**src/rtl/serdes_pkg.sv**
```systemverilog
// Shared 8b/10b definitions for the SERDES link: comma codewords, FSM states
// and the RD- column lookup tables for the 5b/6b and 3b/4b sub-blocks.
package serdes_pkg;

    // K28.5 comma in both running-disparity columns (abcdei_fghj order)
    localparam logic [9:0] K28_5_RDP = 10'b1100000101;
    localparam logic [9:0] K28_5_RDN = 10'b0011111010;

    typedef enum logic [1:0] {
        ST_IDLE = 2'd0,
        ST_SYNC = 2'd1,
        ST_RUN  = 2'd2
    } tx_state_t;

    // 5b/6b codes (abcdei) for D.0 .. D.31, RD- column.
    // The RD+ column is the complement for unbalanced codes and for D.7.
    localparam logic [0:31][5:0] ENC6_RDN = {
        6'b100111, 6'b011101, 6'b101101, 6'b110001,
        6'b110101, 6'b101001, 6'b011001, 6'b111000,
        6'b111001, 6'b100101, 6'b010101, 6'b110100,
        6'b001101, 6'b101100, 6'b011100, 6'b010111,
        6'b011011, 6'b100011, 6'b010011, 6'b110010,
        6'b001011, 6'b101010, 6'b011010, 6'b111010,
        6'b110011, 6'b100110, 6'b010110, 6'b110110,
        6'b001110, 6'b101110, 6'b011110, 6'b101011
    };

    // 3b/4b codes (fghj) for D.x.0 .. D.x.P7, RD- column.
    // The RD+ column is the complement for unbalanced codes and for D.x.3.
    localparam logic [0:7][3:0] ENC4_RDN = {
        4'b1011, 4'b1001, 4'b0101, 4'b1100,
        4'b1101, 4'b1010, 4'b0110, 4'b1110
    };

    // Alternate D.x.A7 encoding, RD- column; avoids a run of five
    localparam logic [3:0] ENC4_A7_RDN = 4'b0111;

    function automatic logic is_bal6(input logic [5:0] v);
        return ($countones(v) == 3);
    endfunction

    function automatic logic is_bal4(input logic [3:0] v);
        return ($countones(v) == 2);
    endfunction

endpackage

```
**src/rtl/serdes_tx_if.sv**
```systemverilog
// Byte handshake between the upstream source and the 8b/10b transmitter.
interface serdes_tx_if;
    logic [7:0] dataIn;
    logic       dataValid;
    logic       dataReady;

    modport master (output dataIn, output dataValid, input dataReady);
    modport slave  (input dataIn, input dataValid, output dataReady);
endinterface

```
**src/rtl/encoder_8b10b.sv**
```systemverilog
// Combinational 8b/10b encoder: D.x.y with alternate A7 handling, plus K28.5.
// rdIn = 0 means running disparity is positive (RD+ column is used).
module encoder_8b10b
    import serdes_pkg::*;
(
    input  logic [7:0] data,
    input  logic       k,
    input  logic       rdIn,
    output logic [9:0] code,
    output logic       rdOut
);

    logic [4:0] w_x;
    logic [2:0] w_y;
    logic       w_rdPos;
    logic [5:0] w_6b;
    logic [3:0] w_4b;
    logic       w_bal6;
    logic       w_bal4;
    logic       w_midPos;
    logic       w_useA7;

    assign w_x     = data[4:0];
    assign w_y     = data[7:5];
    assign w_rdPos = ~rdIn;

    // Encode 5b/6b, then choose the 3b/4b column from the disparity after it
    always_comb begin
        w_6b   = ENC6_RDN[w_x];
        w_bal6 = is_bal6(w_6b);
        if (w_rdPos && (!w_bal6 || (w_6b == 6'b111000))) begin
            w_6b = ~w_6b;
        end
        w_midPos = w_bal6 ? w_rdPos : ~w_rdPos;

        w_useA7 = (w_y == 3'd7) &&
                  ((!w_midPos && ((w_x == 5'd17) || (w_x == 5'd18) || (w_x == 5'd20))) ||
                   ( w_midPos && ((w_x == 5'd11) || (w_x == 5'd13) || (w_x == 5'd14))));
        w_4b   = w_useA7 ? ENC4_A7_RDN : ENC4_RDN[w_y];
        w_bal4 = is_bal4(w_4b);
        if (w_midPos && (!w_bal4 || (w_4b == 4'b1100))) begin
            w_4b = ~w_4b;
        end

        if (k) begin
            code  = rdIn ? K28_5_RDN : K28_5_RDP;
            rdOut = ~rdIn;
        end else begin
            code  = {w_6b, w_4b};
            rdOut = rdIn ^ ~w_bal6 ^ ~w_bal4;
        end
    end

endmodule

```
**src/rtl/serdes_tx.sv**
```systemverilog
// 8b/10b serial transmitter: comma alignment burst after enable, then data
// words with K28.5 idle fill, serialized MSB-first one bit per clkTX.
module serdes_tx #(
    parameter int NUM_SYNC = 4
) (
    input  logic        clkTX,
    input  logic        resetN,
    input  logic        enable,
    serdes_tx_if.slave  up,
    output logic        SerialOut,
    output logic        tick10,
    output logic        syncDone,
    output logic        rdState
);
    import serdes_pkg::*;

    localparam logic [3:0] SYNC_LAST = 4'(NUM_SYNC);

    tx_state_t  r_state;
    logic [9:0] r_shreg;
    logic [3:0] r_bitCnt;
    logic       r_rd;
    logic [3:0] r_syncCnt;

    logic       w_boundary;
    logic       w_lastSync;
    logic       w_runLoad;
    logic       w_encK;
    logic [9:0] w_code;
    logic       w_rdOut;

    // Last bit of a word while the link is active
    assign w_boundary = (r_state != ST_IDLE) && (r_bitCnt == 4'd9);
    assign w_lastSync = (r_state == ST_SYNC) && (r_syncCnt >= SYNC_LAST);
    // Boundary where the next word follows RUN rules (data or idle fill)
    assign w_runLoad  = w_boundary && enable && ((r_state == ST_RUN) || w_lastSync);
    assign w_encK     = !(w_runLoad && up.dataValid);

    encoder_8b10b u_enc (
        .data  (up.dataIn),
        .k     (w_encK),
        .rdIn  (r_rd),
        .code  (w_code),
        .rdOut (w_rdOut)
    );

    assign up.dataReady = w_runLoad;
    assign SerialOut    = r_shreg[9];
    assign tick10       = w_boundary;
    assign syncDone     = (r_state == ST_RUN);
    assign rdState      = r_rd;

    // Link FSM: word loads at bit 9, shifting in between, disable at word end
    always_ff @(posedge clkTX or negedge resetN) begin
        if (!resetN) begin
            r_state   <= ST_IDLE;
            r_shreg   <= '0;
            r_bitCnt  <= '0;
            r_rd      <= 1'b0;
            r_syncCnt <= '0;
        end else begin
            case (r_state)
                ST_IDLE: begin
                    r_shreg   <= '0;
                    r_bitCnt  <= '0;
                    r_rd      <= 1'b0;
                    r_syncCnt <= '0;
                    if (enable) begin
                        r_shreg   <= K28_5_RDP;
                        r_rd      <= 1'b1;
                        r_syncCnt <= 4'd1;
                        r_state   <= ST_SYNC;
                    end
                end
                ST_SYNC, ST_RUN: begin
                    if (!w_boundary) begin
                        r_shreg  <= {r_shreg[8:0], 1'b0};
                        r_bitCnt <= r_bitCnt + 4'd1;
                    end else if (!enable) begin
                        r_state   <= ST_IDLE;
                        r_shreg   <= '0;
                        r_bitCnt  <= '0;
                        r_rd      <= 1'b0;
                        r_syncCnt <= '0;
                    end else begin
                        r_shreg  <= w_code;
                        r_rd     <= w_rdOut;
                        r_bitCnt <= '0;
                        if (r_state == ST_SYNC) begin
                            if (w_lastSync) begin
                                r_state <= ST_RUN;
                            end else begin
                                r_syncCnt <= r_syncCnt + 4'd1;
                            end
                        end
                    end
                end
                default: begin
                    r_state  <= ST_IDLE;
                    r_shreg  <= '0;
                    r_bitCnt <= '0;
                    r_rd     <= 1'b0;
                end
            endcase
        end
    end

endmodule

```
**src/flat_wrapper.sv**
```systemverilog
// flat-port wrapper written by rule: the top's interface ports become plain ports
module serdes_tx_flat import serdes_pkg::*;
#(
    parameter int NUM_SYNC = 4
)
  (clkTX, resetN, enable, SerialOut, tick10, syncDone, rdState, up_dataIn, up_dataValid, up_dataReady);
  serdes_tx_if up_i ();
  input  logic clkTX;
  input  logic resetN;
  input  logic enable;
  output logic SerialOut;
  output logic tick10;
  output logic syncDone;
  output logic rdState;
  input wire logic [$bits(up_i.dataIn)-1:0] up_dataIn;
  input wire logic [$bits(up_i.dataValid)-1:0] up_dataValid;
  output wire logic [$bits(up_i.dataReady)-1:0] up_dataReady;
  assign up_i.dataIn = up_dataIn;
  assign up_i.dataValid = up_dataValid;
  assign up_dataReady = up_i.dataReady;
  serdes_tx #(.NUM_SYNC(NUM_SYNC)) u_core (.clkTX(clkTX), .resetN(resetN), .enable(enable), .up(up_i), .SerialOut(SerialOut), .tick10(tick10), .syncDone(syncDone), .rdState(rdState));
endmodule
```
**config.mk**
```make
export PLATFORM = ihp-sg13g2
export DESIGN_NAME = serdes_tx_flat
export DESIGN_NICKNAME = d
export VERILOG_FILES = /design/src/rtl/serdes_pkg.sv /design/src/rtl/serdes_tx_if.sv /design/src/rtl/encoder_8b10b.sv /design/src/rtl/serdes_tx.sv /design/src/flat_wrapper.sv
export SDC_FILE = /design/constraint.sdc
export NUM_CORES = 1
export LEC_CHECK = 0
export BUFFER_PORTS_ARGS = -buffer_cell sg13g2_buf_2
export CAP_MARGIN = 20
export CORE_ASPECT_RATIO = 1.25
export CORE_UTILIZATION = 28
export DETAILED_ROUTE_END_ITERATION = 8
export PLACE_DENSITY = 0.49
export SLEW_MARGIN = 20
export SYNTH_ARGS = -nofsm -noshare
export SYNTH_HDL_FRONTEND = slang
export SYNTH_SLANG_ARGS = --single-unit
```
**constraint.sdc**
```tcl
create_clock -name clkTX -period 1.9 [get_ports clkTX]
set_input_delay 0.38 -clock clkTX [delete_from_list [all_inputs] [get_ports clkTX]]
set_output_delay 0.38 -clock clkTX [all_outputs]
set_load 0.01 [all_outputs]
```
==> results of run 1 <==
[report_power, final]
group          switching, mW  internal, mW
logic                  0.389         0.275
clock network          0.100         0.102
registers             0.0781         0.831
total                  0.568          1.21
[cell usage after synthesis, drive strengths merged]
cell / n / area [µm²]
and3: 3 / 38.1
buf: 20 / 218
nand3b: 1 / 12.7
and2: 3 / 27.2
a21oi: 20 / 181
nor3: 7 / 63.5
a22oi: 10 / 108
dfrbpq: 21 / 1030
mux2: 4 / 72.6
nand2b: 9 / 81.6
nor4: 4 / 54.4
xnor2: 6 / 87.1
nand4: 5 / 54.4
a21o: 7 / 88.9
nand2: 19 / 142
o21ai: 34 / 308
xor2: 5 / 72.6
nand3: 7 / 63.5
nor2: 37 / 276
inv: 16 / 94.3
nor2b: 9 / 81.6
a221oi: 10 / 145
or4: 2 / 29.0
or2: 6 / 54.4
[kinds of logic after synthesis]
group                  after synthesis  synth area share, %
flip-flops                          21                 30.4
AO/OA/AOI/OAI                       81                 24.6
multiplexers                         4                 2.15
AND/OR/NAND/NOR                    112                 28.9
buffers and inverters               36                 9.22
XOR/XNOR                            11                 4.72
[registers in the layout, summed over array words and instances, names as in the netlist]
register / flops
u_core.r_bitCnt: 4
u_core.r_shreg: 10
u_core.r_state: 2
u_core.r_syncCnt: 4
u_core.rdState: 1
[critical path: stages]
cell     delay (ns)
buf_2          0.09
buf_1          0.17
nor2b_1        0.26
a22oi_1        0.12
nor2_1         0.08
o21ai_1        0.12
and3_1         0.11
or4_1          0.20
a22oi_1        0.07
[area by class of cell]
cell class              count  area share (%)
inverters                  16            2.61
clock buffers               5            2.01
repair buffers             45            9.85
multi-input cells         208            56.6
clock inverters             3           0.452
flip-flops and latches     21            28.5
[metal layers]
metal   share of wire, %  up-vias  wire length, µm
Metal3                41       43             2940
Metal5             0.097        -                7
Metal4               2.6        2              189
Metal1                 -     1012                -
Metal2                57      891             4090
[worst paths after layout]
path	slack (ns)	end	cells after the start
worst max-delay path	0.36	u_core.r_shreg[0]	9
worst min-delay path	0.28	u_core.r_syncCnt[3]	2
worst max register to register	0.41	u_core.r_shreg[0]	8
worst min register to register	0.28	u_core.r_syncCnt[3]	2
max in group asynchronous	1.17	u_core.r_shreg[6]	2
min in group asynchronous	0.43	u_core.r_state[0]	1
[through the flow]
stage          area [µm²]  std cells
2_1_floorplan        3380        265
4_1_cts              3610        298
5_1_grt              3610        298
3_3_place_gp         3520        290
6_report             3610        298
3_5_place_dp         3520        290
==> summary.txt, run 1 <==
Clock network
  • Number of CTS-inserted buffers: 5
  • Post-CTS Setup Inserts: 0
  • Root Buffer Master: buf_4
  • Worst skew pair latency: 0.19 ns
  • CTS sink count: 21
  • Cts hold-fix bufs: 0
  • H-tree Lvls: 2
  • TritonCTS clock tree: built
  • Post-CTS sizing: 0
  • Clk buf depth: 2
  • Clock slew at reported path FFs: ~0.05 ns

Final layout
  • Register Area: 0.00103 mm²
  • Fill count: roughly 860
  • Share of layout cells above drive strength 1: a little under a tenth
  • Commonest non-fill, non-tap cell in the layout: nor2_1
  • Fin nets: between 300 and 400
  • Area of the multi-input gates: 0.00204 mm²
  • Most frequent cells in the layout: 35 x nor2_1, 34 x o21ai_1, 29 x buf_1
  • ANT cells: 0
  • Layout area overhead: 6.70%
  • Final core occ: 30.5%

Yosys
  • Synthesized area: 0.00338 mm²
  • Seq/Total Area, Yosys: between 30% and 40%
  • Post-Synthesis Cells: 265
  • Library cells used by synthesis: 31
  • Synthesis-stage register bit count: 21
  • YS warnings: 1
  • Mapped Nets: 277
  • Mapped Avg Cell Area: 12.8 µm²

Setup path
  • CP Launch Type: primary input
  • CP Capture Type: flip-flop
  • CP Max Fanout: 8
  • Worst Path Arrival: 1.60 ns
  • Data required time of the worst path: 1.96 ns
  • Reg2reg start: u_core.rdState
  • CP Launch Point: up_dataIn[1]
  • Critical setup path kind: in2reg

Die
  • Tap Count: 0
  • Core area: 0.0118 mm²
  • # rows: 32
  • Die area: 0.0211 mm²
  • Die X: 133 µm
  • I/O pin count: 17
  • Initial Utilization: 28.6%
  • Die height: about 160 µm

Route
  • Initial DRC count: about 110
  • Routed wire length per instance: 24.2 µm
  • DR vias: slightly below 2000
  • First-pass DRT Iterations: 4
  • # DRC: 0
  • Routed wire length: 7230 µm
  • Vias per cell: about 6.5
  • Final antenna-violating net count: 0

GRT
  • Initial antenna violation count: 0
  • Metal4 Track Usage GR: 0%
  • Total grt overflow: 0
  • Number of global-route vias before repair: 1930
  • Metal3 GRT Util: 6.74%
  • Metal2 Use GR: 13.7%
  • Busiest grt layer: Metal2
  • First-pass GRT wire length: 11800 µm
  • Global Route Usage Sum: 4.89%
  • Largest net degree at the start of global routing: 9

Timing
  • Setup TNS: 0 ns
  • Worst setup margin: ~0.36 ns
  • Period minus WS final: 1.54 ns
  • Pin slew with the least headroom to its limit: 0.284 ns
  • Final hold violations: 0
  • Setup violators final: 0
  • Relative slew margins: 88.7%
  • Setup Skew: 0.00447 ns
  • Hold_ws: 0.279 ns
  • Period utilization: 81.2%
  • RSZ-0062 raised after global routing: no
  • Fmax: 0.648 GHz
  • Final Max Tran Viols: 0
  • Max-fanout violation count: 0

Worst hold path
  • Hold WC Path Type: reg2reg
  • Hold_sp: u_core.r_syncCnt[3]

Job
  • Max-cap violations: 0

Power and ir drop
  • PD cells: 492 mW/mm²
  • Leak Pwr: roughly 520 nW
  • Maximum VDD drop: 3.08 mV
  • Total chip power: 1.78 mW

Placed design
  • I/O Buffers: 16
  • Post-DP HPWL: around 5700 µm
  • RD Place Congestion: 0.458
  • Pre-CTS setup slack: 0.166 ns

Outcome
  • Outcome: complete, no violations
No activity file was read; power rests on OpenSTA's default activity.
==> inputs of run 2 (changes only) <==
--- a/config.mk
+++ b/config.mk
@@ -5,6 +5,7 @@
 export SDC_FILE = /design/constraint.sdc
 export NUM_CORES = 1
 export LEC_CHECK = 0
+export ABC_AREA = 1
 export BUFFER_PORTS_ARGS = -buffer_cell sg13g2_buf_2
 export CAP_MARGIN = 20
 export CORE_ASPECT_RATIO = 1.25
==> constraint.sdc (replaced) <==
create_clock -name clkTX -period 1.6 [get_ports clkTX]
set_input_delay 0.32 -clock clkTX [delete_from_list [all_inputs] [get_ports clkTX]]
set_output_delay 0.32 -clock clkTX [all_outputs]
set_load 0.01 [all_outputs]
==> run 2 against run 1 <==
- the run now ends with negative setup slack unresolved
- via count shrank 8.6%
- power up 18%
- combinational power up 22%
- clock-buffer cell count is the same
- register-to-register slack worse by 0.21 ns
- final cell count rose by 14%
- highest routed layer unchanged
==> summary.txt, run 2 <==
Power and ir drop
  • Total chip power: 2.09 mW (+18%)
  • Leak Pwr: 420 nW (-19%)
  • Maximum VDD drop: 4.20 mV (+37%)
  • PD cells: 536 mW/mm² (+9.1%)

Setup path
  • Worst Path Arrival: 1.75 ns (+0.15 ns)
  • Data required time of the worst path: 1.68 ns (-0.28 ns)
  • CP Max Fanout: 7 (-1)
  • CP Launch Type: primary input
  • R2r endpoint: u_core.r_shreg[8]
  • CP Launch Point: up_dataIn[0]
  • CP Capture Type: flip-flop
  • Reg2reg start: u_core.r_state[0]
  • Worst reg-to-reg path cell count: 10 (+2)
  • R2R setup slack: 0.20 ns (-0.21 ns)
  • Critical setup path kind: in2reg

Yosys
  • Post-Synthesis Cells: 249 (-6.0%)
  • Most common cell in the netlist: nand2_1
  • Synthesized area: 0.00296 mm² (-12%)
  • Mapped Nets: 261 (-5.8%)
  • Seq/Total Area, Yosys: 34.7% (+4.3 points)
  • Library cells used by synthesis: 24 (-23%)
  • Synthesis-stage register bit count: 21 (unchanged)
  • Area leader, netlist: dfrbpq_1
  • Share of the synthesized area in the top cell type: 34.7% (+4.3 points)
  • Area contributors post-synth: dfrbpq_1 35%, nand2_1 14%, o21ai_1 7.4%, a21oi_1 7.0%, nand3_1 6.1%
  • Top post-synthesis cells by count: 58 x nand2_1, 29 x inv_1, 24 x o21ai_1
  • Mapped Avg Cell Area: 11.9 µm² (-6.9%)
  • YS warnings: 1 (unchanged)
  • Synth Flop Type: dfrbpq_1

Final layout
  • Final core occ: 37.4% (+6.9 points)
  • Fill count: 712 (-17%)
  • Commonest non-fill, non-tap cell in the layout: buf_1
  • Layout area overhead: 31.4%
  • ANT cells: 0 (unchanged)
  • Share of layout cells above drive strength 1: 21.8% (+13 points)
  • Most frequent cells in the layout: 61 x buf_1, 45 x nand2_1, 32 x inv_1
  • Largest Register: u_core.r_shreg
  • Fin nets: 350 (+13%)
  • Max reg flops: 10 (unchanged)
  • Top Registers: u_core.r_shreg (10), u_core.r_bitCnt (4), u_core.r_syncCnt (4)
  • Layout Cells excl Fill: 339 (+14%)

Timing
  • Setup TNS: -0.208 ns (-0.208 ns)
  • Worst setup margin: -0.0746 ns (-0.431 ns)
  • RSZ-0062 raised after global routing: yes
  • Relative slew margins: 88.2% (-0.47 points)
  • Period utilization: 105%
  • Period minus WS final: 1.67 ns
  • Pin slew with the least headroom to its limit: 0.296 ns (+0.0118 ns)
  • Fmax: 0.597 GHz
  • Max-fanout violation count: 0 (unchanged)
  • Final hold violations: 0 (unchanged)
  • Final Max Tran Viols: 0 (unchanged)
  • Setup violators final: 7 (+7)
  • Setup Skew: 0.00175 ns (-0.00272 ns)

Die
  • # rows: 30 (-6.3%)
  • Core area: 0.0104 mm² (-12%)
  • Initial Utilization: 28.5% (-0.088 points)
  • Die area: 0.0190 mm² (-9.5%)
  • Die X: 127 µm (-4.8%)
  • Tap Count: 0 (unchanged)
  • I/O pin count: 17 (unchanged)
  • Die height: 150 µm (-5.0%)

Placed design
  • I/O Buffers: 16 (unchanged)
  • RD Place Congestion: 0.455 (-0.57%)
  • Pre-CTS setup slack: -0.279 ns (-0.444 ns)
  • Placed Cells: 309 (+6.6%)
  • Post-DP HPWL: 4470 µm (-22%)

Job
  • Max-cap violations: 0 (unchanged)

Route
  • Initial DRC count: 78 (-32%)
  • First-pass DRT Iterations: 4 (unchanged)
  • DR vias: 1780 (-8.6%)
  • Vias per cell: 5.25 (-20%)
  • Final antenna-violating net count: 0 (unchanged)
  • # DRC: 0 (unchanged)
  • Routed wire length per instance: 17.4 µm (-28%)
  • Routed wire length: 5890 µm (-18%)

Clock network
  • Cts hold-fix bufs: 0 (unchanged)
  • TritonCTS clock tree: built
  • Clock slew at reported path FFs: 0.04 ns (about the same)
  • Worst skew pair latency: 0.19 ns (about the same)
  • CTS sink count: 21 (unchanged)
  • Number of CTS-inserted buffers: 5 (unchanged)
  • Clk buf depth: 2 (unchanged)
  • H-tree Lvls: 2 (unchanged)
  • Root Buffer Master: buf_4

Outcome
  • Failing checks: negative setup slack
  • Outcome: finished, violations left

GRT
  • Metal3 GRT Util: 6.34% (-0.40 points)
  • Total grt overflow: 0 (unchanged)
  • Metal4 Track Usage GR: 0% (unchanged)
  • Number of global-route vias before repair: 1778 (-7.9%)
  • Busiest grt layer: Metal2
  • Largest net degree at the start of global routing: 9 (unchanged)
  • Initial antenna violation count: 0 (unchanged)
  • First-pass GRT wire length: 9780 µm (-17%)
  • Metal2 Use GR: 12.2% (-1.5 points)
  • Global Route Usage Sum: 4.46% (-0.43 points)

Worst hold path
  • Hold path cells: 1 (-1)
  • Hold_sp: u_core.r_syncCnt[3]
  • Hold WC Path Type: reg2reg
  • Hold Path End: u_core.r_syncCnt[3]
[run 2: routing by layer]
| layer | vias up | wire (µm) |
|---|---|---|
| Metal1 | 1007 | - |
| Metal5 | - | 7 |
| Metal2 | 753 | 3530 |
| Metal3 | 18 | 2270 |
| Metal4 | 2 | 89 |
[run 2: layout make-up]
| type | count | area [µm²] | area share [%] |
|---|---|---|---|
| multi-input combinational | 189 | 1760 | 45.2 |
| sequential | 21 | 1030 | 26.4 |
| timing repair buffer | 85 | 797 | 20.5 |
| inverter | 36 | 216 | 5.55 |
| clock buffer | 5 | 72.6 | 1.87 |
| clock inverter | 3 | 16.3 | 0.420 |
[run 2: worst max path at each step]
stage / depth (start not counted) / slack (ns) / endpoint
6_report: 20 / -0.07 / u_core.r_shreg[5]
5_1_grt: 17 / -0.18 / u_core.r_shreg[0]
4_1_cts: 20 / -0.05 / u_core.r_shreg[3]
3_5_place_dp: 17 / -0.28 / u_core.r_shreg[6]
3_3_place_gp: 17 / -0.27 / u_core.r_shreg[6]
2_1_floorplan: 18 / -0.03 / u_core.r_shreg[3]
[run 2: logic make-up (layout without fill, tap and decap cells)]
logic type	count (synthesis)	in the layout	share of synthesized area, %
AOI/OAI and AO/OA	55	55	17.7
xor gates and xnor gates	6	6	2.94
DFF	21	21	34.7
and+or+nand+nor	128	128	35.4
buffers and inverters	39	129	9.25
[run 2: worst max-delay path: stages]
cell      delay [ns]
buf_16          0.05
nand2_2         0.07
buf_8           0.09
nor2_2          0.08
a21oi_2         0.07
nand2_2         0.04
nand3_1         0.12
nand2_2         0.06
nand2_2         0.05
nand2_2         0.04
nand2_1         0.06
nand2_2         0.05
nand2_2         0.05
nand2_2         0.05
nand2b_2        0.10
buf_2           0.11
buf_1           0.06
o21ai_1         0.08
a21oi_1         0.07
a21o_1          0.11
[run 2: timing repair]
action / CTS / global route
pin swaps: 13 / 25
setup buffers: 21 / 5
resized for setup: 11 / 21
setup endpoints to repair: 11 / 11
[run 2: per-stage QoR]
| step | hold slack, ns | cell area, µm² |
|---|---|---|
| after global routing | 0.292 | 3890 |
| after floorplan | 0.258 | 3000 |
| final | 0.278 | 3890 |
| after global placement | 0.269 | 3420 |
| after CTS | 0.282 | 3760 |
| after detailed placement | 0.270 | 3420 |
[run 2: power breakdown]
part,switching (mW),internal [mW]
Clock,0.115,0.121
Combinational,0.493,0.320
Sequential,0.0731,0.964
==> inputs of run 3 (changes only) <==
--- a/config.mk
+++ b/config.mk
@@ -9,6 +9,7 @@
 export BUFFER_PORTS_ARGS = -buffer_cell sg13g2_buf_2
 export CAP_MARGIN = 20
 export CORE_ASPECT_RATIO = 1.25
+export CORE_MARGIN = 17
 export CORE_UTILIZATION = 28
 export DETAILED_ROUTE_END_ITERATION = 8
 export PLACE_DENSITY = 0.49
==> run 3 against run 2 <==
- the run still ends with negative setup slack unresolved
- sequential power hardly changed
- core utilization up 1.6 points
- first-iteration DRC count rose by 23%
- via count is 1.5% lower
- clock power hardly changed
- largest power group unchanged
- clock-buffer cell count stayed put
==> summary.txt, run 3 (synthesis gave the netlist of run 2 again) <==
Outcome
  • Outcome: finished, violations left
  • Failing checks: negative setup slack

Final layout
  • Largest Register: u_core.r_shreg
  • Register Area: 0.00103 mm² (unchanged)
  • Top Registers: u_core.r_shreg (10), u_core.r_bitCnt (4), u_core.r_syncCnt (4)
  • Most frequent cells in the layout: 57 x buf_1, 42 x nand2_1, 32 x inv_1
  • Layout Cells excl Fill: 338 (-0.29%)
  • Commonest non-fill, non-tap cell in the layout: buf_1
  • Share of layout cells above drive strength 1: 24.3% (+2.4 points)
  • Design Area, Final: 0.00392 mm² (+0.79%)
  • Layout area overhead: 32.4%
  • Area of the multi-input gates: 0.00178 mm² (+1.1%)
  • Fin nets: 349 (-0.29%)
  • Fill count: 701 (-1.5%)
  • ANT cells: 0 (unchanged)
  • Max reg flops: 10 (unchanged)

Power and ir drop
  • Sw frac: 32.7% (+0.089 points)
  • Gate power share: 39.1% (about the same)
  • Total chip power: 2.09 mW (+0.26%)
  • Leak Pwr: 393 nW (-6.5%)
  • Clock power frac: 11.4% (about the same)
  • Internal: 1.41 mW (+0.13%)
  • Flop pwr share: 49.5% (-0.2 points)
  • Switching power: 0.685 mW (+0.54%)
  • Maximum VDD drop: 3.61 mV (-14%)
  • PD cells: 534 mW/mm² (-0.53%)

Placed design
  • Placed Cells: 308 (-0.32%)
  • I/O Buffers: 16 (unchanged)
  • Area post-placement: 0.00341 mm² (-0.42%)
  • RD Place Congestion: 0.455 (-0.13%)
  • Post-DP HPWL: 4490 µm (+0.38%)

Setup path
  • Reg2reg start: u_core.r_state[0]
  • CP Launch Type: primary input
  • Worst reg-to-reg path cell count: 10 (unchanged)
  • CP Max Fanout: 5 (-2)
  • CP Capture Type: flip-flop
  • Critical setup path kind: in2reg
  • Data required time of the worst path: 1.67 ns (about the same)
  • R2r endpoint: u_core.r_shreg[2]
  • R2R setup slack: 0.23 ns (+0.03 ns)
  • Worst Path Arrival: 1.74 ns (about the same)

Route
  • Routed wire length: 5830 µm (-1.2%)
  • First-pass DRT Iterations: 4 (unchanged)
  • Metal3 WL post-DR: 2120 µm (-6.3%)
  • WL Metal4: 101 µm (+13%)
  • Vias per cell: 5.19 (-1.2%)
  • Initial DRC count: 96 (+23%)
  • # DRC: 0 (unchanged)
  • Metal2 wire length: 3600 µm (+2.0%)
  • Routed wire length per instance: 17.2 µm (-0.86%)
  • DR vias: 1753 (-1.5%)
  • Final antenna-violating net count: 0 (unchanged)

Die
  • Tap Count: 0 (unchanged)
  • Core area: 0.0101 mm² (-3.3%)
  • Die area: 0.0188 mm² (-1.4%)
  • Die height: 149 µm (-0.67%)
  • Initial Utilization: 29.5% (+0.98 points)
  • # rows: 29 (-3.3%)
  • Die X: 126 µm (-0.79%)
  • I/O pin count: 17 (unchanged)

Clock network
  • Number of CTS-inserted buffers: 5 (unchanged)
  • TritonCTS clock tree: built
  • Worst skew pair latency: 0.19 ns (about the same)
  • CTS sink count: 21 (unchanged)
  • H-tree Lvls: 2 (unchanged)
  • Root Buffer Master: buf_4
  • Clock slew at reported path FFs: 0.04 ns (about the same)
  • Cts hold-fix bufs: 0 (unchanged)
  • Clk buf depth: 2 (unchanged)

Timing
  • Relative slew margins: 87.7% (-0.50 points)
  • Setup TNS: -0.135 ns (+0.0726 ns)
  • Period minus WS final: 1.66 ns (-0.0126 ns)
  • Fmax: 0.602 GHz (+0.76%)
  • Worst setup margin: -0.0620 ns (+0.0126 ns)
  • Final Max Tran Viols: 0 (unchanged)
  • Setup Skew: 0.00288 ns (+0.00113 ns)
  • Max-fanout violation count: 0 (unchanged)
  • Final hold violations: 0 (unchanged)
  • Setup violators final: 5 (-2)
  • Pin slew with the least headroom to its limit: 0.308 ns (+0.0126 ns)
  • RSZ-0062 raised after global routing: yes
  • Period utilization: 104% (-0.78 points)

GRT
  • Number of global-route vias before repair: 1735 (-2.4%)
  • Largest net degree at the start of global routing: 9 (unchanged)
  • Global Route Usage Sum: 4.42% (-0.047 points)
  • First-pass GRT wire length: 9710 µm (-0.74%)
  • Initial antenna violation count: 0 (unchanged)
  • Total grt overflow: 0 (unchanged)

Job
  • Max-cap violations: 0 (unchanged)

Worst hold path
  • Hold WC Path Type: reg2reg
  • Hold_sp: u_core.r_syncCnt[3]
  • Hold path cells: 1 (unchanged)
  • Hold Path End: u_core.r_syncCnt[3]
## run 3: cell types whose count changed in the layout (fill, tap and decap cells not counted), sizes merged
cell  before  now
buf       90   89
## run 3: through the flow
step / setup slack [ns] / util (%) / hold WS, ns
final: -0.0620 / 39.0 / 0.280
after detailed placement: -0.267 / 33.9 / 0.270
after floorplan: -0.0293 / - / 0.258
after global placement: -0.258 / 33.9 / 0.266
after global routing: -0.170 / 39.0 / 0.304
after CTS: -0.0157 / 37.9 / 0.282
## run 3: how the worst max path moves through the flow
| stage | start | to | slack, ns |
|---|---|---|---|
| final | up_dataIn[1] | u_core.r_shreg[4] | -0.06 |
| after floorplan | up_dataIn[1] | u_core.r_shreg[3] | -0.03 |
| after CTS | up_dataIn[1] | u_core.r_shreg[2] | -0.02 |
| after global routing | up_dataIn[0] | u_core.r_shreg[0] | -0.17 |
| after global placement | up_dataIn[1] | u_core.r_shreg[2] | -0.26 |
| after detailed placement | up_dataIn[1] | u_core.r_shreg[3] | -0.27 |
## run 3: layout make-up
class / count / share of cell area [%]
clock inverter: 3 / 0.416
sequential: 21 / 26.2
multi-input combinational: 189 / 45.4
clock buffer: 5 / 1.85
inverter: 36 / 5.69
timing repair buffer: 84 / 20.4
## run 3: power groups by stage
stage,clock network (mW),registers [mW],logic (mW)
3_5_place_dp,0,1.05,0.743
4_1_cts,0.246,1.04,0.793
3_3_place_gp,0,1.05,0.736
6_report,0.238,1.04,0.818
2_1_floorplan,0,1.03,0.528
5_1_grt,0.269,1.05,0.930
## run 3: routing by layer
metal / global-route usage, % / part of all wire (%) / up-vias
Metal1: - / - / 1006
Metal2: 12.5 / 62 / 725
Metal3: 5.99 / 36 / 22
Metal4: 0 / 1.7 / 0
Metal5: 0 / 0 / -
## run 3: worst max-delay path: stages
cell,delay [ns]
buf_16,0.06
nand2_2,0.04
buf_4,0.10
nor2_2,0.04
nor2_2,0.06
nand2_2,0.06
nand2_2,0.03
nand3_1,0.11
buf_1,0.10
buf_1,0.07
buf_1,0.07
buf_1,0.06
buf_1,0.06
buf_1,0.07
buf_1,0.06
buf_1,0.06
buf_2,0.07
a21oi_1,0.08
o21ai_1,0.06
a21oi_1,0.07
a21o_1,0.08
## run 3: what timing repair did
item                       in CTS  in global routing
pin swaps                      18                 24
setup buffers                  18                  5
setup endpoints to repair      11                 11
resized for setup              25                 18
hold endpoints to repair        0                  0
